This design was run with modified .lib files in place of the original ASAP7 PDK's. Gate delays, capacitances and power were changed (see the excerpt below), so these are not the results of the original ASAP7. The PDK's .lef, .gds and wire RC files are unchanged.

File: src/rtl/noc_pkg.sv
// Shared NoC constants: packet geometry, direction codes and output-arbiter state encoding.
package noc_pkg;
  localparam int PACKETW = 55;
  localparam int DATAW   = 25;
  localparam int DIR_LSB = DATAW;
  localparam int DIR_W   = 3;

  typedef enum logic [DIR_W-1:0] {
    DIR_LOCAL = 3'd0,
    DIR_NORTH = 3'd1,
    DIR_EAST  = 3'd2,
    DIR_SOUTH = 3'd3,
    DIR_WEST  = 3'd4
  } dir_e;

  typedef enum logic [1:0] {
    ST_IDLE     = 2'd0,
    ST_WAIT_GNT = 2'd1,
    ST_BACKOFF  = 2'd2
  } arb_state_e;

  // The downstream router re-routes from scratch, so the direction field leaves as LOCAL.
  function automatic logic [PACKETW-1:0] clearDir(input logic [PACKETW-1:0] p);
    logic [PACKETW-1:0] r;
    r = p;
    r[DIR_LSB +: DIR_W] = '0;
    return r;
  endfunction
endpackage

File: src/rtl/noc_output_arbiter_if.sv
// Upstream request/grant and downstream req/gnt signals of one router output link.
interface noc_output_arbiter_if
  import noc_pkg::*;
#(
  parameter int NPORTS = 5
);
  logic [NPORTS-1:0]         req_in;
  logic [NPORTS*PACKETW-1:0] pkt_in;
  logic [NPORTS-1:0]         gnt_in;
  logic                      full_dn;
  logic                      gnt_dn;
  logic                      req_dn;
  logic [PACKETW-1:0]        pkt_out;
  logic                      busy;

  modport slave (
    input  req_in, pkt_in, full_dn, gnt_dn,
    output gnt_in, req_dn, pkt_out, busy
  );

  modport master (
    output req_in, pkt_in, full_dn, gnt_dn,
    input  gnt_in, req_dn, pkt_out, busy
  );
endinterface

File: src/rtl/noc_rr_picker.sv
// Combinational round-robin picker: first requester at or after ptr, wrapping at NPORTS.
module noc_rr_picker #(
  parameter int NPORTS = 5
) (
  input  logic [NPORTS-1:0] req,
  input  logic [2:0]        ptr,
  output logic [NPORTS-1:0] gnt,
  output logic [2:0]        idx,
  output logic              any
);
  logic [3:0] cand;

  always_comb begin
    any  = 1'b0;
    idx  = '0;
    cand = '0;
    for (int i = 0; i < NPORTS; i++) begin
      cand = {1'b0, ptr} + 4'(i);
      if (cand >= 4'(NPORTS)) cand = cand - 4'(NPORTS);
      if (!any && req[cand[2:0]]) begin
        any = 1'b1;
        idx = cand[2:0];
      end
    end
  end

  always_comb begin
    gnt = '0;
    for (int k = 0; k < NPORTS; k++) gnt[k] = any && (idx == 3'(k));
  end
endmodule

File: src/rtl/noc_output_arbiter.sv
// One output link of a router: round-robin among input ports, then req/gnt downstream with retry.
module noc_output_arbiter
  import noc_pkg::*;
#(
  parameter int NPORTS  = 5,
  parameter int TIMEOUT = 16,
  parameter int TIMERW  = 5
) (
  input logic                  clk,
  input logic                  reset,
  noc_output_arbiter_if.slave  bus
);
  arb_state_e          state, stateNxt;
  logic [2:0]          rrPtr, rrPtrNxt;
  logic [TIMERW-1:0]   timer, timerNxt;
  logic [NPORTS-1:0]   gntIn, gntInNxt;
  logic                reqDn, reqDnNxt;
  logic [PACKETW-1:0]  pktOut, pktOutNxt, pktSel;
  logic [NPORTS-1:0]   pickGnt;
  logic [2:0]          pickIdx;
  logic                pickAny;

  noc_rr_picker #(.NPORTS(NPORTS)) picker (
    .req(bus.req_in), .ptr(rrPtr), .gnt(pickGnt), .idx(pickIdx), .any(pickAny)
  );

  always_comb begin
    pktSel = '0;
    for (int k = 0; k < NPORTS; k++)
      if (pickGnt[k]) pktSel = bus.pkt_in[k*PACKETW +: PACKETW];
  end

  always_comb begin
    stateNxt  = state;
    rrPtrNxt  = rrPtr;
    timerNxt  = timer;
    gntInNxt  = '0;
    reqDnNxt  = reqDn;
    pktOutNxt = pktOut;
    case (state)
      ST_IDLE: begin
        if (pickAny && !bus.full_dn) begin
          gntInNxt  = pickGnt;
          pktOutNxt = clearDir(pktSel);
          reqDnNxt  = 1'b1;
          rrPtrNxt  = (pickIdx == 3'(NPORTS-1)) ? 3'd0 : pickIdx + 3'd1;
          timerNxt  = '0;
          stateNxt  = ST_WAIT_GNT;
        end
      end
      ST_WAIT_GNT: begin
        if (bus.gnt_dn) begin
          reqDnNxt = 1'b0;
          stateNxt = ST_IDLE;
        end else if (TIMEOUT != 0 && timer == TIMERW'(TIMEOUT-1)) begin
          // Drop req for a cycle so the downstream arbiter sees a fresh request edge.
          reqDnNxt = 1'b0;
          timerNxt = '0;
          stateNxt = ST_BACKOFF;
        end else begin
          timerNxt = timer + TIMERW'(1);
        end
      end
      ST_BACKOFF: begin
        reqDnNxt = 1'b1;
        stateNxt = ST_WAIT_GNT;
      end
      default: stateNxt = ST_IDLE;
    endcase
  end

  always_ff @(posedge clk or negedge reset) begin
    if (!reset) begin
      state  <= ST_IDLE;
      rrPtr  <= '0;
      timer  <= '0;
      gntIn  <= '0;
      reqDn  <= 1'b0;
      pktOut <= '0;
    end else begin
      state  <= stateNxt;
      rrPtr  <= rrPtrNxt;
      timer  <= timerNxt;
      gntIn  <= gntInNxt;
      reqDn  <= reqDnNxt;
      pktOut <= pktOutNxt;
    end
  end

  assign bus.gnt_in  = gntIn;
  assign bus.req_dn  = reqDn;
  assign bus.pkt_out = pktOut;
  assign bus.busy    = (state != ST_IDLE);
endmodule

File: src/flat_wrapper.sv
// flat-port wrapper written by rule: the top's interface ports become plain ports
module noc_output_arbiter_flat import noc_pkg::*;
#(
  parameter int NPORTS  = 5,
  parameter int TIMEOUT = 16,
  parameter int TIMERW  = 5
)
  (clk, reset, bus_req_in, bus_pkt_in, bus_full_dn, bus_gnt_dn, bus_gnt_in, bus_req_dn, bus_pkt_out, bus_busy);
  noc_output_arbiter_if #(.NPORTS(NPORTS)) bus_i ();
  input logic clk;
  input logic reset;
  input wire logic [$bits(bus_i.req_in)-1:0] bus_req_in;
  input wire logic [$bits(bus_i.pkt_in)-1:0] bus_pkt_in;
  input wire logic [$bits(bus_i.full_dn)-1:0] bus_full_dn;
  input wire logic [$bits(bus_i.gnt_dn)-1:0] bus_gnt_dn;
  output wire logic [$bits(bus_i.gnt_in)-1:0] bus_gnt_in;
  output wire logic [$bits(bus_i.req_dn)-1:0] bus_req_dn;
  output wire logic [$bits(bus_i.pkt_out)-1:0] bus_pkt_out;
  output wire logic [$bits(bus_i.busy)-1:0] bus_busy;
  assign bus_i.req_in = bus_req_in;
  assign bus_i.pkt_in = bus_pkt_in;
  assign bus_i.full_dn = bus_full_dn;
  assign bus_i.gnt_dn = bus_gnt_dn;
  assign bus_gnt_in = bus_i.gnt_in;
  assign bus_req_dn = bus_i.req_dn;
  assign bus_pkt_out = bus_i.pkt_out;
  assign bus_busy = bus_i.busy;
  noc_output_arbiter #(.NPORTS(NPORTS), .TIMEOUT(TIMEOUT), .TIMERW(TIMERW)) u_core (.clk(clk), .reset(reset), .bus(bus_i));
endmodule
File: config.mk
export PLATFORM = asap7
export DESIGN_NAME = noc_output_arbiter_flat
export DESIGN_NICKNAME = d
export VERILOG_FILES = /design/src/rtl/noc_pkg.sv /design/src/rtl/noc_output_arbiter_if.sv /design/src/rtl/noc_rr_picker.sv /design/src/rtl/noc_output_arbiter.sv /design/src/flat_wrapper.sv
export SDC_FILE = /design/constraint.sdc
export NUM_CORES = 1
export LEC_CHECK = 0
export ABC_CLOCK_PERIOD_IN_PS = 1510
export BUFFER_PORTS_ARGS = -buffer_cell BUFx4_ASAP7_75t_R
export CORE_ASPECT_RATIO = 0.7
export CORE_MARGIN = 1.5
export CORE_UTILIZATION = 45
export CORNER = WC
export CTS_CLUSTER_SIZE = 28
export DETAILED_ROUTE_END_ITERATION = 8
export PLACE_DENSITY_LB_ADDON = 0.05
export RECOVER_POWER = 25
export SLEW_MARGIN = 20
export SYNTH_ARGS = -nofsm -noshare
export SYNTH_HDL_FRONTEND = slang
export SYNTH_SLANG_ARGS = --single-unit
export TNS_END_PERCENT = 1
export WC_NLDM_LIB_FILES = /design/modified/asap7sc7p5t_AO_RVT_SS_nldm_211120.lib /design/modified/asap7sc7p5t_INVBUF_RVT_SS_nldm_220122.lib /design/modified/asap7sc7p5t_OA_RVT_SS_nldm_211120.lib /design/modified/asap7sc7p5t_SIMPLE_RVT_SS_nldm_211120.lib /design/modified/asap7sc7p5t_SEQ_RVT_SS_nldm_220123.lib
File: constraint.sdc
# times in ps, capacitances in fF
create_clock -name clk -period 1510 [get_ports clk]
set_input_delay 75.5 -clock clk [delete_from_list [all_inputs] [get_ports clk]]
set_output_delay 75.5 -clock clk [all_outputs]
set_load 3 [all_outputs]
File: asap7_excerpts/config.mk
# Excerpt of asap7/config.mk
# A value set with ?= is a default, which the design's own settings replace.
export DONT_USE_CELLS          = *x1p*_ASAP7* *xp*_ASAP7*
export DONT_USE_CELLS          += SDF* ICG*
export PLACE_DENSITY ?= 0.60
export MIN_ROUTING_LAYER       ?= M2
export MIN_CLK_ROUTING_LAYER   ?= M4
export MAX_ROUTING_LAYER       ?= M7
File: asap7_excerpts/tech.lef
# Excerpt of asap7/lef/asap7_tech_1x_201209.lef
LAYER M2
  TYPE ROUTING ;
  DIRECTION HORIZONTAL ;
  WIDTH 0.018 ;
  PITCH 0.045 0.036 ;
END M2
LAYER M3
  TYPE ROUTING ;
  DIRECTION VERTICAL ;
  PITCH 0.036 ;
  WIDTH 0.018 ;
END M3
LAYER M4
  TYPE ROUTING ;
  DIRECTION HORIZONTAL ;
  PITCH 0.048 ;
  WIDTH 0.024 ;
END M4
LAYER M5
  TYPE ROUTING ;
  DIRECTION VERTICAL ;
  PITCH 0.048 ;
  WIDTH 0.024 ;
END M5
LAYER M6
  TYPE ROUTING ;
  DIRECTION HORIZONTAL ;
  PITCH 0.064 ;
  WIDTH 0.032 ;
END M6
LAYER M7
  TYPE ROUTING ;
  DIRECTION VERTICAL ;
  PITCH 0.064 ;
  WIDTH 0.032 ;
  TYPE ROUTING ;
  DIRECTION VERTICAL ;
END M7
# Excerpt of asap7/lef/asap7sc7p5t_28_R_1x_220121a.lef
SITE asap7sc7p5t
  CLASS CORE ;
  SIZE 0.054 BY 0.270 ;
END asap7sc7p5t
File: asap7_excerpts/setRC.tcl
# Excerpt of asap7/setRC.tcl
# Resistance in kohm and capacitance in fF, per um of wire. Final timing uses extracted values instead.
set_layer_rc -layer M2 -resistance 4.62311E-02 -capacitance 1.84542E-01
set_layer_rc -layer M3 -resistance 3.63251E-02 -capacitance 1.53955E-01
set_layer_rc -layer M4 -resistance 2.03083E-02 -capacitance 1.89434E-01
set_layer_rc -layer M5 -resistance 1.93005E-02 -capacitance 1.71593E-01
set_layer_rc -layer M6 -resistance 1.18619E-02 -capacitance 1.76146E-01
set_layer_rc -layer M7 -resistance 1.25311E-02 -capacitance 1.47030E-01
set_wire_rc -signal -resistance 3.23151E-02 -capacitance 1.73323E-01
set_wire_rc -clock -resistance 5.13971E-02 -capacitance 1.44549E-01
File: asap7_excerpts/modified/cells.lib
/* modified .lib (not the original values) */
/* Excerpt of the modified library that the flow read. Cells: for some kinds of gate, the type with
   the most instances after synthesis of run 1. Some cells of the worst setup path after layout of
   run 1 are included. Delay tables are given for some arcs of that path, cut to the rows and
   columns near its slews and loads. Of an arc's conditions, only those that set its delay on the
   path are kept. Further tables are examples, with their first few index points only. Units and
   nominal conditions, the same in each file, are given once. Other cells, attributes and tables are
   omitted. */
/* /design/modified/asap7sc7p5t_AO_RVT_SS_nldm_211120.lib (modified) */
library (asap7sc7p5t_AO_RVT_SS_nldm_211120) {
  delay_model : table_lookup;
  capacitive_load_unit (1,ff);
  leakage_power_unit : "1pW";
  time_unit : "1ps";
  voltage_unit : "1V";
  nom_voltage : 0.63;
  lu_table_template (delay_template_7x7_x1) {
    variable_1 : input_net_transition;
    variable_2 : total_output_net_capacitance;
  }
  cell (AO21x1_ASAP7_75t_R) {
    area : 0.08748;
    pin (Y) {
      direction : output;
      function : "(A1 * A2) + (B)";
      timing () {
        related_pin : "A1";
        timing_sense : positive_unate;
        timing_type : combinational;
        cell_rise (delay_template_7x7_x1) {
          index_1 ("20, 40, 80, 160");
          index_2 ("0.72, 1.44, 2.88, 5.76");
          values ( \
            "38.9348, 46.0954, 59.3695, 85.0402", \
            "44.9432, 52.1935, 65.53, 91.2645", \
            "53.8613, 61.2067, 74.751, 100.762", \
            "66.3911, 74.0792, 87.8155, 113.801" \
          );
        }
      }
    }
    pin (A1) {
      direction : input;
      capacitance : 0.524796;
    }
    pin (A2) {
      direction : input;
      capacitance : 0.538817;
    }
    pin (B) {
      direction : input;
      capacitance : 0.539724;
    }
  }
  cell (AO32x1_ASAP7_75t_R) {
    area : 0.11664;
    leakage_power () {
      value : 1762.93;
    }
    pin (Y) {
      direction : output;
      function : "(A1 * A2 * A3) + (B1 * B2)";
    }
    pin (A1) {
      direction : input;
      capacitance : 0.476318;
    }
    pin (A2) {
      direction : input;
      capacitance : 0.390511;
    }
    pin (A3) {
      direction : input;
      capacitance : 0.439777;
    }
    pin (B1) {
      direction : input;
      capacitance : 0.4237;
    }
    pin (B2) {
      direction : input;
      capacitance : 0.380556;
    }
  }
}
/* /design/modified/asap7sc7p5t_INVBUF_RVT_SS_nldm_220122.lib (modified) */
library (asap7sc7p5t_INVBUF_RVT_SS_nldm_211120) {
  lu_table_template (delay_template_7x7_x1) {
    variable_1 : input_net_transition;
    variable_2 : total_output_net_capacitance;
  }
  power_lut_template (power_template_7x7_x1) {
    variable_1 : input_transition_time;
    variable_2 : total_output_net_capacitance;
  }
  cell (BUFx2_ASAP7_75t_R) {
    area : 0.0729;
    leakage_power () {
      value : 1829.32;
    }
    pin (Y) {
      direction : output;
      function : "A";
      internal_power () {
        related_pin : "A";
        rise_power (power_template_7x7_x1) {
          index_1 ("5, 10, 20");
          index_2 ("1.44, 2.88");
          values ( \
            "0.268391, 0.280615", \
            "0.26468, 0.276495", \
            "0.256517, 0.266529" \
          );
        }
      }
    }
    pin (A) {
      direction : input;
      capacitance : 0.44572;
    }
  }
  cell (BUFx3_ASAP7_75t_R) {
    area : 0.08748;
    pin (Y) {
      direction : output;
      function : "A";
      timing () {
        related_pin : "A";
        timing_sense : positive_unate;
        timing_type : combinational;
        cell_rise (delay_template_7x7_x1) {
          index_1 ("40, 80, 160, 320");
          index_2 ("5.76, 11.52, 23.04, 46.08");
          values ( \
            "52.2626, 67.1773, 96.494, 154.745", \
            "64.1023, 79.131, 108.343, 166.576", \
            "80.7352, 95.6995, 125.069, 183.045", \
            "103.522, 118.793, 147.835, 205.983" \
          );
        }
      }
    }
    pin (A) {
      direction : input;
      capacitance : 0.517182;
    }
  }
  cell (INVx1_ASAP7_75t_R) {
    area : 0.04374;
    leakage_power () {
      value : 1272.88;
    }
    pin (Y) {
      direction : output;
      function : "!A";
      timing () {
        related_pin : "A";
        timing_sense : negative_unate;
        timing_type : combinational;
        cell_fall (delay_template_7x7_x1) {
          index_1 ("40, 80, 160");
          index_2 ("11.52, 23.04, 46.08");
          values ( \
            "87.6177, 153.512, 285.636", \
            "106.337, 171.663, 303.183", \
            "142.556, 209.505, 341.119" \
          );
        }
      }
    }
    pin (A) {
      direction : input;
      capacitance : 0.497739;
    }
  }
}
/* /design/modified/asap7sc7p5t_OA_RVT_SS_nldm_211120.lib (modified) */
library (asap7sc7p5t_OA_RVT_SS_nldm_211120) {
  lu_table_template (delay_template_7x7_x1) {
    variable_1 : input_net_transition;
    variable_2 : total_output_net_capacitance;
  }
  power_lut_template (power_template_7x7_x1) {
    variable_1 : input_transition_time;
    variable_2 : total_output_net_capacitance;
  }
  cell (OA21x2_ASAP7_75t_R) {
    area : 0.10206;
    leakage_power () {
      value : 3119.6;
    }
    pin (Y) {
      direction : output;
      function : "(A1 * B) + (A2 * B)";
      timing () {
        related_pin : "A2";
        timing_sense : positive_unate;
        timing_type : combinational;
        cell_rise (delay_template_7x7_x1) {
          index_1 ("10, 20, 40, 80, 160, 320");
          index_2 ("1.44, 2.88");
          values ( \
            "38.6109, 45.8088", \
            "42.6863, 49.811", \
            "50.5229, 57.617", \
            "62.633, 69.854", \
            "79.4055, 86.7304", \
            "102.009, 110.422" \
          );
        }
      }
      timing () {
        related_pin : "B";
        timing_sense : positive_unate;
        timing_type : combinational;
        when : "(A1 * !A2)";
        cell_rise (delay_template_7x7_x1) {
          index_1 ("160, 320");
          index_2 ("11.52, 23.04");
          values ( \
            "119.494, 166.154", \
            "142.627, 188.943" \
          );
        }
      }
      internal_power () {
        related_pin : "B";
        when : "(!A1 * A2)";
        rise_power (power_template_7x7_x1) {
          index_1 ("5, 10");
          index_2 ("1.44, 2.88");
          values ( \
            "0.195469, 0.204055", \
            "0.192734, 0.201018" \
          );
        }
      }
    }
    pin (A1) {
      direction : input;
      capacitance : 0.579696;
    }
    pin (A2) {
      direction : input;
      capacitance : 0.613504;
    }
    pin (B) {
      direction : input;
      capacitance : 0.600717;
    }
  }
}
/* /design/modified/asap7sc7p5t_SIMPLE_RVT_SS_nldm_211120.lib (modified) */
library (asap7sc7p5t_SIMPLE_RVT_SS_nldm_211120) {
  lu_table_template (delay_template_7x7_x1) {
    variable_1 : input_net_transition;
    variable_2 : total_output_net_capacitance;
  }
  cell (AND3x1_ASAP7_75t_R) {
    area : 0.08748;
    leakage_power () {
      value : 1839.52;
    }
    pin (Y) {
      direction : output;
      function : "(A * B * C)";
    }
    pin (A) {
      direction : input;
      capacitance : 0.488315;
    }
    pin (B) {
      direction : input;
      capacitance : 0.454908;
    }
    pin (C) {
      direction : input;
      capacitance : 0.454205;
    }
  }
  cell (AND4x1_ASAP7_75t_R) {
    area : 0.10206;
    pin (Y) {
      direction : output;
      function : "(A * B * C * D)";
      timing () {
        related_pin : "B";
        timing_sense : positive_unate;
        timing_type : combinational;
        cell_rise (delay_template_7x7_x1) {
          index_1 ("40, 80, 160");
          index_2 ("2.88, 5.76, 11.52");
          values ( \
            "87.4425, 113.082, 161.811", \
            "98.8822, 124.711, 173.668", \
            "115.849, 142.109, 191.737" \
          );
        }
      }
    }
    pin (A) {
      direction : input;
      capacitance : 0.492224;
    }
    pin (B) {
      direction : input;
      capacitance : 0.454737;
    }
    pin (C) {
      direction : input;
      capacitance : 0.451505;
    }
    pin (D) {
      direction : input;
      capacitance : 0.468568;
    }
  }
  cell (MAJx2_ASAP7_75t_R) {
    area : 0.13122;
    leakage_power () {
      value : 4062.88;
    }
    pin (Y) {
      direction : output;
      function : "(A * B) + (A * C) + (B * C)";
      timing () {
        related_pin : "A";
        timing_sense : positive_unate;
        timing_type : combinational;
        cell_rise (delay_template_7x7_x1) {
          index_1 ("5, 10");
          index_2 ("1.44, 2.88");
          values ( \
            "26.9535, 31.9596", \
            "28.2501, 33.2422" \
          );
        }
      }
    }
    pin (A) {
      direction : input;
      capacitance : 0.572556;
    }
    pin (B) {
      direction : input;
      capacitance : 1.07762;
    }
    pin (C) {
      direction : input;
      capacitance : 0.9091;
    }
  }
  cell (NAND2x1_ASAP7_75t_R) {
    area : 0.08748;
    leakage_power () {
      value : 1407.46;
    }
    pin (Y) {
      direction : output;
      function : "(!A) + (!B)";
      timing () {
        related_pin : "A";
        timing_sense : negative_unate;
        timing_type : combinational;
        cell_rise (delay_template_7x7_x1) {
          index_1 ("5, 10");
          index_2 ("0.72, 1.44");
          values ( \
            "16.002, 21.076", \
            "17.7597, 22.8772" \
          );
        }
      }
    }
    pin (A) {
      direction : input;
      capacitance : 1.13763;
    }
    pin (B) {
      direction : input;
      capacitance : 1.13707;
    }
  }
  cell (NOR2x1_ASAP7_75t_R) {
    area : 0.08748;
    leakage_power () {
      value : 2407.5;
    }
    pin (Y) {
      direction : output;
      function : "(!A * !B)";
      timing () {
        related_pin : "A";
        timing_sense : negative_unate;
        timing_type : combinational;
        cell_rise (delay_template_7x7_x1) {
          index_1 ("5, 10, 20");
          index_2 ("0.72, 1.44, 2.88");
          values ( \
            "19.1042, 25.4749, 38.0771", \
            "21.3402, 27.7581, 40.4121", \
            "25.211, 31.6769, 44.4079" \
          );
        }
      }
    }
    pin (A) {
      direction : input;
      capacitance : 1.23167;
    }
    pin (B) {
      direction : input;
      capacitance : 1.25191;
    }
  }
  cell (OR4x1_ASAP7_75t_R) {
    area : 0.10206;
    leakage_power () {
      value : 2076.23;
    }
    pin (Y) {
      direction : output;
      function : "(A) + (B) + (C) + (D)";
      timing () {
        related_pin : "A";
        timing_sense : positive_unate;
        timing_type : combinational;
        cell_rise (delay_template_7x7_x1) {
          index_1 ("5, 10");
          index_2 ("0.72, 1.44, 2.88");
          values ( \
            "24.1665, 30.284, 42.0038", \
            "26.5157, 32.6344, 44.418" \
          );
        }
      }
    }
    pin (A) {
      direction : input;
      capacitance : 0.714645;
    }
    pin (B) {
      direction : input;
      capacitance : 0.657745;
    }
    pin (C) {
      direction : input;
      capacitance : 0.65255;
    }
    pin (D) {
      direction : input;
      capacitance : 0.67718;
    }
  }
  cell (TIEHIx1_ASAP7_75t_R) {
    area : 0.04374;
    leakage_power () {
      value : 1.63635;
    }
    pin (H) {
      direction : output;
      function : "1";
    }
  }
  cell (XNOR2x2_ASAP7_75t_R) {
    area : 0.16038;
    leakage_power () {
      value : 4395.15;
    }
    pin (Y) {
      direction : output;
      function : "(A * B) + (!A * !B)";
      timing () {
        related_pin : "A";
        timing_sense : positive_unate;
        timing_type : combinational;
        when : "B";
        cell_rise (delay_template_7x7_x1) {
          index_1 ("5, 10, 20");
          index_2 ("1.44, 2.88");
          values ( \
            "29.9701, 35.5011", \
            "31.2139, 36.7468", \
            "33.6653, 39.1881" \
          );
        }
      }
    }
    pin (A) {
      direction : input;
      capacitance : 1.10969;
    }
    pin (B) {
      direction : input;
      capacitance : 1.05631;
    }
  }
}
/* /design/modified/asap7sc7p5t_SEQ_RVT_SS_nldm_220123.lib (modified) */
library (asap7sc7p5t_SEQ_RVT_SS_nldm_220123) {
  lu_table_template (delay_template_7x7) {
    variable_1 : input_net_transition;
    variable_2 : total_output_net_capacitance;
  }
  power_lut_template (passive_power_template_7x1) {
    variable_1 : input_transition_time;
  }
  cell (DFFASRHQNx1_ASAP7_75t_R) {
    area : 0.37908;
    leakage_power () {
      value : 5646.19;
    }
    pin (QN) {
      direction : output;
      function : "IQN";
      timing () {
        related_pin : "CLK";
        timing_sense : non_unate;
        timing_type : rising_edge;
        cell_rise (delay_template_7x7) {
          index_1 ("40, 80");
          index_2 ("0.72, 1.44, 2.88");
          values ( \
            "131.871, 144.07, 164.286", \
            "148.22, 160.419, 180.639" \
          );
        }
      }
    }
    pin (CLK) {
      direction : input;
      capacitance : 0.468701;
      internal_power () {
        when : "(!D * !RESETN * !SETN * !QN)";
        rise_power (passive_power_template_7x1) {
          index_1 ("5, 10");
          values ( \
            "0.420291, 0.417178" \
          );
        }
      }
    }
    pin (D) {
      direction : input;
      capacitance : 0.570036;
    }
    pin (RESETN) {
      direction : input;
      capacitance : 0.760347;
    }
    pin (SETN) {
      direction : input;
      capacitance : 1.10852;
    }
    ff (IQN,IQNN) {
      clear : "!SETN";
      clocked_on : "CLK";
      next_state : "!D";
      preset : "!RESETN";
    }
  }
}
(results with the modified .lib)
; ---- Yosys cells after proc, flatten, opt, wreduce, memory -nomap -nowiden
; Index checks and enable logic that the tools add are counted.
; W data, S select, Z words.
[classes]
n_lt_le_gt_ge = 10
n_addsub = 11
n_mux = 45
reduce_logical = 24
eq_ne = 10
[op_table]
columns = operator, count
row1 = $mux W55, 5
row2 = $mux W3, 11
row3 = $mux W5, 5
row4 = $lt A3 B4 Y1 const B, 5
row5 = $ge A4 B3 Y1 const B, 4
row6 = $bmux W1 S3, 5
row7 = $sub A3 B3 Y3 const B, 5
row8 = $mux W1, 13
row9 = $logic_and A1 B1 Y1, 10
row10 = $pmux W5 S2, 1
row11 = $add A3 B2 Y4 const B, 2
row12 = $eq A3 B2 Y1 const B, 2
row13 = $mux W2, 3
row14 = $pmux W2 S3, 1
row15 = $reduce_and A3 Y1, 2
row16 = $add A5 B1 Y5 const B, 1
row17 = $eq A5 B4 Y1 const B, 1
row18 = $logic_not A1 Y1, 5
row19 = $add A3 B1 Y4 const B, 1
row20 = $add A3 B3 Y4 const B, 1
row21 = $reduce_and A2 Y1, 2
row22 = $reduce_bool A2 Y1, 2
row23 = $add A3 B1 Y3 const B, 1
row24 = $eq A3 B1 Y1 const B, 1
row25 = other kinds (11), 11
[word_totals]
wordCells = 106
in_bits = 284
reg_bits = 68

; ---- Depth between registers and ports, before layout
; Gate-level depths: netlist of run 1.
[logic_depth]
word_depth = 24
mapped_depth = 14
depth_no_buf = 9

; ---- Hierarchy
; From an unflattened synthesis of run 1, not the netlist that was laid out.
[unflattened]
hier_cells = 833
area_unflattened_um2 = 95.266
[modules_own_cells]
columns = mod, cells_each, seq_area_each_um2, n_inst, area_per_inst_um2
row1 = noc_output_arbiter, 720, 25.777, 1, 83.529
row2 = noc_rr_picker, 113, 0.000, 1, 11.737

; ---- Worst setup path before layout of run 1
; Ideal clock, no wire load.
[synth_path]
kind = register to register
start = reg u_core.rrPtr[1]
end = reg u_core.pktOut[53] (netlist: u_core.bus.pkt_out[53])
setup_time_ps = 53.8
period_less_slack_ps = 974.6
required_ps = 1456.2
arrival_ps = 920.8
setup_slack_ps = 535.4
path_stages_with_launch = 12
path_cell_list = DFFASRHQNx1 -> INVx1 -> BUFx2 -> AND2x2 -> AOI22x1 -> AOI211x1 -> OA211x2 -> OR4x1 -> AOI221x1 -> BUFx2 -> AO32x1 -> OA31x2
[synth_between]
elab_chain_cells = 24
[synth_lines]
columns = item, line
row1 = from (decl), noc_output_arbiter.sv:14  ; logic [2:0] rrPtr, rrPtrNxt;
row2 = from (signal assigned), noc_output_arbiter.sv:82  ; rrPtr <= rrPtrNxt;
row3 = "parallel branches: the longest is 24 deep, another holds $add A3 B1 Y4", n/a
row4 = to (signal assigned), noc_output_arbiter.sv:86  ; pktOut <= pktOutNxt;
row5 = to (decl), noc_output_arbiter.sv:18  ; logic [PACKETW-1:0] pktOut, pktOutNxt, pktSel;
; Several ways; the timed one is not identified. The select of a mux whose other input is x is not followed.
; A chain may end at the register's enable or synchronous reset.

; ---- Final worst setup path of run 1
[layout_path]
start = reg u_core.rrPtr[1]
end = reg u_core.pktOut[15] (netlist: u_core.bus.pkt_out[15])
; The elaborated chain is that of the path after synthesis.

; ---- The excerpt's cells in the synthesized netlist of run 1
[synth_cells_by_type]
columns = lib_cell, count, total_area_um2
row1 = OA21x2, 167, 17.044
row2 = BUFx2, 92, 6.707
row3 = AND3x1, 69, 6.036
row4 = INVx1, 69, 3.018
row5 = DFFASRHQNx1, 68, 25.777
row6 = NAND2x1, 64, 5.599
row7 = AND4x1, 59, 6.022
row8 = AO32x1, 55, 6.415
row9 = AO21x1, 14, 1.225
row10 = NOR2x1, 12, 1.050
row11 = OR4x1, 5, 0.510
row12 = XNOR2x2, 3, 0.481
row13 = BUFx3, 2, 0.175
row14 = MAJx2, 1, 0.131
row15 = TIEHIx1, 1, 0.044
row16 = types not in the excerpt (23), 119, 20.018
row17 = total, 800, 100.252

; ---- Slew, load and delay along the final worst setup path of run 1
; Loads are pin plus wire capacitance. Wire resistance can move a delay away from a plain table lookup.
[layout_path_start]
kind = register to register
launch_clk_at_ps = 110.1
[layout_arcs]
columns = lib_cell, arc, edge_in_out, wire_delay_in_ps, in_slew_ps, load_fF, arc_delay_ps
row1 = DFFASRHQNx1, CLK -> QN, rise -> rise, 0.0, 41.4, 0.63, 130.9
row2 = BUFx3, A -> Y, rise -> rise, 0.1, 41.7, 18.54, 81.1
row3 = INVx1, A -> Y, rise -> fall, 8.8, 122.3, 11.65, 125.5
row4 = AO32x1, B2 -> Y, fall -> fall, 0.5, 165.1, 0.99, 117.2
row5 = AOI211x1, B -> Y, fall -> rise, 0.1, 34.1, 1.68, 48.7
row6 = AO21x1, A1 -> Y, rise -> rise, 0.1, 72.3, 1.83, 63.0
row7 = AND4x1, B -> Y, rise -> rise, 0.2, 46.9, 10.41, 153.3
row8 = OA21x2, B -> Y, rise -> rise, 1.4, 214.7, 20.78, 157.3
row9 = BUFx3, A -> Y, rise -> rise, 1.0, 211.1, 26.74, 138.5
row10 = OA21x2, A2 -> Y, rise -> rise, 6.0, 169.1, 0.82, 77.5
row11 = OA21x2, A2 -> Y, rise -> rise, 0.1, 25.4, 1.33, 44.2
row12 = OA31x2, A2 -> Y, rise -> rise, 0.2, 27.7, 0.85, 52.0
[layout_capture]
arrival_ps = 1317.8
required_ps = 1584.6
setup_slack_ps = 266.8

(results with the modified .lib)
==> results of run 1 <==
## layout make-up
class / count / area [sq um]
multi-input cells: 566 / 64.4
inverters: 70 / 3.08
fillers: 1232 / 80.7
well taps: 90 / 2.62
clock inverters: 6 / 0.452
flip-flops and latches: 68 / 25.8
tie cells: 71 / 3.11
clock buffers: 10 / 1.02
repair buffers: 347 / 35.3
## critical path: stages (launching register included)
cell and delay [ps]:
DFFASRHQNx1 131, BUFx3 81, INVx1 126, AO32x1 117, AOI211x1 49, AO21x1 63
AND4x1 153, OA21x2 157, BUFx3 138, OA21x2 77, OA21x2 44, OA31x2 52
## stage by stage
stage	hold WS [ps]	setup slack [ps]	std cells	utilization, %	cell area (sq um)
finish	46.2	267	1228	62.7	136
global route	39.1	222	1228	62.7	136
CTS	13.8	266	1228	62.8	136
detailed placement	104	271	1210	62.0	134
global placement	105	271	1210	62.0	134
floorplan	33.1	535	869	-	103
## registers in the layout, indices dropped and copies added (netlist names)
name,cells
u_core.bus.gnt_in,5
u_core.bus.pkt_out,52
u_core.bus.req_dn,1
u_core.rrPtr,3
u_core.state,2
u_core.timer,5
## per-layer routing
| metal | wire (um) | vias up | GRT usage (%) |
|---|---|---|---|
| M7 | 0 | - | 0 |
| M6 | 0 | 0 | 0 |
| M5 | 299 | 0 | 6.67 |
| M4 | 634 | 191 | 8.57 |
| M3 | 1360 | 879 | 19.7 |
| M2 | 1190 | 5109 | 27.6 |
| M1 | - | 3568 | - |
## worst paths after layout
path / startpoint / slack (ps) / cells after the start / endpoint
min: bus_gnt_dn / 46 / 3 / u_core.state[1]
max in group asynchronous: reset / 1346 / 3 / u_core.bus.gnt_in[0]
min reg2reg: u_core.bus.req_dn / 139 / 1 / u_core.bus.req_dn
max: u_core.rrPtr[1] / 267 / 11 / u_core.bus.pkt_out[15]
min in group asynchronous: reset / 68 / 3 / u_core.bus.pkt_out[12]
max reg2reg: u_core.rrPtr[1] / 267 / 11 / u_core.bus.pkt_out[15]
## logic make-up (layout without fill, tap and decap cells)
group / count (synthesis) / after routing / share of synthesized area [%]
AOI/OAI and AO/OA: 329 / 329 / 42.3
and+or+nand+nor: 233 / 233 / 21.4
buffers and inverters: 164 / 433 / 9.93
DFF: 68 / 68 / 25.7
xor gates and xnor gates: 3 / 3 / 0.480
other: 2 / 71 / 0.0873
adders and majority gates: 1 / 1 / 0.131
## layout by cell type, fill, tap and decap left out, types with 17 or more instances in the layout
cell type,instances
AND3x1,69
NAND2x1,64
BUFx4,337
AO32x1,55
INVx1,69
TIEHIx1,68
AND4x1,59
OA31x2,53
OA21x2,167
DFFASRHQNx1,68
AND2x2,17
==> metrics.md, run 1 <==
| Metric | Value |
|---|---|
| Status | `finished, final reports clean` |
| Rows | `45` |
| Antenna-violating nets left | `0` |
| Largest net degree at the start of global routing | `107` |
| Inserted Clock Buffers | `9` |
| Die area | `323 sq um` |
| H-tree depth | `3` |
| Final HPWL DP | `around 2500 um` |
| Hold crit path type | `primary input to flop` |
| Crit path DAT | `1318 ps` |
| Cells after Synth | `800` |
| Req. time, crit path | `1585 ps` |
| Hold Fails Final Rpt | `0` |
| RSZ-0062 raised after global routing | `false` |
| RePlAce Congestion | `approximately 0.6` |
| Synth Cell Area | `100 sq um` |
| Final Max Tran Viols | `0` |
| Tcrit/Tclk final | `82.3%` |
| DIE WIDTH | `20.8 um` |
| Port bufs | `327` |
| Ys async rst share | `100%` |
| Core Footprint | `217 sq um` |
| Setup Total Neg Slack | `0 ps` |
| Post-DR vias/cell | `7.94` |
| Crit end category | `flop` |
| Grt total ovfl | `0` |
| WL final | `3490 um` |
| Die height | `15.5 um` |
| Top-count cell post-synth | `OA21x2` |
| CTS hold repair buffers | `2` |
| Yosys warning total | `1` |
| Syn avg cell area | `0.125 sq um` |
| Worst skew pair latency | `111 ps` |
| Global-route wire length before repair | `5060 um` |
| TritonCTS clock tree | `done` |
| Drt pass-1 iters | `4` |
| Critical path class | `flop to flop` |
| DR WL/cell | `around 2.8 um` |
| Commonest cells in the netlist | `OA21x2, BUFx2, AND3x1, INVx1, DFFASRHQNx1` |
| Share of cells above drive strength 1 | `54.7%` |
| Synthesized flop and latch total | `68` |
| Final setup fails | `0` |
| Vias in the first global route | `8652` |
| Share of the synthesized area in the top cell type | `roughly a quarter` |
| Synth area leader | `DFFASRHQNx1` |
| Vias | `9747` |
| Worst-path maximum fanout | `30` |
| Clock Pin Slew Worst Setup and Hold Paths | `41 ps` |
| Primary FF master, synth | `DFFASRHQNx1` |
| Diodes inserted | `0` |
| Slew margin rel. | `2.99%` |
| Max Cap Viol | `0` |
| NumNets Final | `1417` |
| Highest clock rate | `804 MHz` |
| IO Count | `about 350` |
| Initial Util | `a little under half` |
| Drt drc | `0` |
| Root Driver | `BUFx4` |
| Startpoint types | `flop` |
| Actual slew at the worst max-slew pin | `310 ps` |
| Clock Tree Buf Depth | `2` |
| Clk sinks | `68` |
| Final Skew | `6.38 ps` |
| Overall Global Routing Usage | `12.5%` |
| Synthesis-to-layout area growth | `35.5%` |
| Synth top area cells | `DFFASRHQNx1, OA21x2, OA31x2, BUFx2, AO32x1` |
| Post-synth cell types | `38` |
| Post CTS Setup Buffer Count | `0` |
| Min Tclk post-route | `1243 ps` |
| Sequential share of the synthesized area | `roughly a quarter` |
| Initial DRC count | `between 150 and 200` |
Power of run 1 is left out: the tool's default activity adds up to more than one toggle a clock period on the data nets, which glitch-free logic cannot reach.
==> inputs of run 2 (changes only) <==
--- a/config.mk
+++ b/config.mk
@@ -5,7 +5,7 @@
 export SDC_FILE = /design/constraint.sdc
 export NUM_CORES = 1
 export LEC_CHECK = 0
-export ABC_CLOCK_PERIOD_IN_PS = 1510
+export ABC_CLOCK_PERIOD_IN_PS = 1175
 export BUFFER_PORTS_ARGS = -buffer_cell BUFx4_ASAP7_75t_R
 export CORE_ASPECT_RATIO = 0.7
 export CORE_MARGIN = 1.5
==> constraint.sdc (replaced) <==
# times in ps, capacitances in fF
create_clock -name clk -period 1175 [get_ports clk]
set_input_delay 58.75 -clock clk [delete_from_list [all_inputs] [get_ports clk]]
set_output_delay 58.75 -clock clk [all_outputs]
set_load 3 [all_outputs]
(results with the modified .lib)
==> metrics.md, run 2 (synthesis gave the netlist of run 1 again) <==
| Metric | Value |
|---|---|
| Share of cells above drive strength 1 | `55.3% (+0.64 points)` |
| Largest net degree at the start of global routing | `81 (-24%)` |
| Vias | `9857 (+1.1%)` |
| Synthesis-to-layout area growth | `37.0%` |
| Startpoint types | `flop` |
| Root Driver | `BUFx4` |
| Worst path max stage delay | `211 ps (+54 ps)` |
| Core Footprint | `217 sq um (unchanged)` |
| Tcrit/Tclk final | `96.1% (+14 points)` |
| Status | `finished with violations` |
| Rows | `45 (unchanged)` |
| Worst-path maximum fanout | `38 (+27%)` |
| RePlAce Congestion | `0.591 (+0.36%)` |
| Final Skew | `8.41 ps (+2.04 ps)` |
| Placed Cells incl. Taps | `1223 (+1.1%)` |
| Non-Filler Instances | `1242 (+1.1%)` |
| Crit end category | `flop` |
| Slew margin rel. | `-3.64% (-6.6 points)` |
| NumNets Final | `1431 (+0.99%)` |
| Slowest cell on the critical path | `DFFASRHQNx1` |
| Post CTS Setup Buffer Count | `0 (unchanged)` |
| Failing checks | `slew limit` |
| Clock Pin Slew Worst Setup and Hold Paths | `47 ps (+6 ps)` |
| Initial Util | `46.3% (unchanged)` |
| TritonCTS clock tree | `done` |
| Final HPWL DP | `2620 um (+3.7%)` |
| H-tree depth | `3 (unchanged)` |
| Critical path class | `flop to flop` |
| WL final | `3500 um (+0.32%)` |
| Reg2Reg Depth | `10 (-1)` |
| Overall Global Routing Usage | `12.6% (+0.11 points)` |
| Inserted Clock Buffers | `9 (unchanged)` |
| WHS | `24.3 ps (-21.9 ps)` |
| Actual slew at the worst max-slew pin | `332 ps (+21.2 ps)` |
| Hold Fails Final Rpt | `0 (unchanged)` |
| Worst skew pair latency | `114 ps (+3 ps)` |
| Drt pass-1 iters | `4 (unchanged)` |
| Final design utilization | `63.5% (+0.73 points)` |
| DR WL/cell | `2.81 um (-0.82%)` |
| Final Max Tran Viols | `37 (+37)` |
| Clock Tree Buf Depth | `2 (unchanged)` |
| Initial DRC count | `256 (+54%)` |
| Final setup fails | `0 (unchanged)` |
| Hold crit path type | `primary input to flop` |
| Vias in the first global route | `8759 (+1.2%)` |
| Grt total ovfl | `0 (unchanged)` |
| Max Cap Viol | `0 (unchanged)` |
| Clk sinks | `68 (unchanged)` |
| Setup Total Neg Slack | `0 ps (unchanged)` |
| IO Count | `346 (unchanged)` |
| Die height | `15.5 um (unchanged)` |
| CP top delay family | `compound AO/OA/AOI/OAI gates` |
| Min Tclk post-route | `1129 ps (-114 ps)` |
| FF/Latch Area | `25.8 sq um (unchanged)` |
| DIE WIDTH | `20.8 um (unchanged)` |
| Crit path DAT | `1207 ps (-111 ps)` |
| Port bufs | `327 (unchanged)` |
| Buf/Inv on CP | `2 (-1)` |
| Die area | `323 sq um (unchanged)` |
| CP Cell Sequence | `INVx2 > AND2x2 > AOI221x1 > AOI211x1 > OA211x2 > OR4x1 > AOI21x1 > BUFx3 > AO32x1 > OA31x2` |
| Req. time, crit path | `1253 ps (-332 ps)` |
| WHS Path Cells | `3 (unchanged)` |
| Area occupied by multi-input gates | `64.4 sq um (unchanged)` |
| Post-DR vias/cell | `7.94 (about the same)` |
| Global-route wire length before repair | `5110 um (+1.0%)` |
| Highest-count cells in the layout ignoring fill and taps | `BUFx4, OA21x2, AND3x1` |
| Fillers | `1263 (+2.5%)` |
| Most common cell after layout, fill and taps aside | `BUFx4` |
| Drt drc | `0 (unchanged)` |
| Max reg flops | `52 (unchanged)` |
| RSZ-0062 raised after global routing | `false` |
| Diodes inserted | `0 (unchanged)` |
| Antenna-violating nets left | `0 (unchanged)` |
| Highest clock rate | `886 MHz (+10%)` |
| Crit path depth | `10 (-1)` |
run 2: cell types whose count changed in the layout (fill, tap and decap cells not counted):
| cell | before | now |
|---|---|---|
| BUFx6f | 4 | 9 |
| INVx5 | 0 | 1 |
| BUFx3 | 13 | 21 |
| INVx6 | 0 | 2 |
| INVx2 | 3 | 4 |
| BUFx2 | 3 | 4 |
| INVx1 | 69 | 68 |
| BUFx4 | 337 | 336 |
| INVx4 | 3 | 1 |
run 2: area by class of cell:
class,instances,area share [%]
Timing Repair Buffer,361,26.8
Inverter,70,2.25
Multi-Input combinational cell,566,46.9
Sequential cell,68,18.8
Clock inverter,7,0.446
Tie cell,71,2.26
Clock buffer,9,0.669
Tap cell,90,1.91
run 2: final timing paths:
| path | startpoint | slack [ps] | end |
|---|---|---|---|
| worst max-delay path | u_core.rrPtr[0] | 46 | u_core.bus.pkt_out[32] |
| worst min-delay path | bus_gnt_dn | 24 | u_core.state[1] |
| worst max register to register | u_core.rrPtr[0] | 46 | u_core.bus.pkt_out[32] |
| worst min register to register | u_core.bus.req_dn | 134 | u_core.bus.req_dn |
| max in group asynchronous | reset | 995 | u_core.rrPtr[1] |
| min in group asynchronous | reset | 78 | u_core.bus.pkt_out[37] |
run 2: worst min-delay path, stage by stage:
cell	delay, ps
BUFx4	40
NOR2x1	35
AND3x1	44
run 2: what timing repair did:
item / CTS / global route
endpoints found under the setup margin: 0 / 52
hold buffers: 3 / 0
hold endpoints to repair: 36 / 0
run 2: routing by layer:
metal	vias to the layer above	track usage (%)	wire length, um
M1	3597	-	-
M3	888	18.9	1290
M6	0	0	0
M7	-	0	0
M4	200	8.61	635
M2	5172	28.6	1230
M5	0	7.19	335
run 2: through the flow:
stage          area, sq um  setup slack (ps)
3_5_place_dp           136              29.3
2_1_floorplan          103               200
3_3_place_gp           136              36.4
6_report               137              46.2
5_1_grt                137              18.6
4_1_cts                137              19.9
Power of run 2 is left out for the same reason.
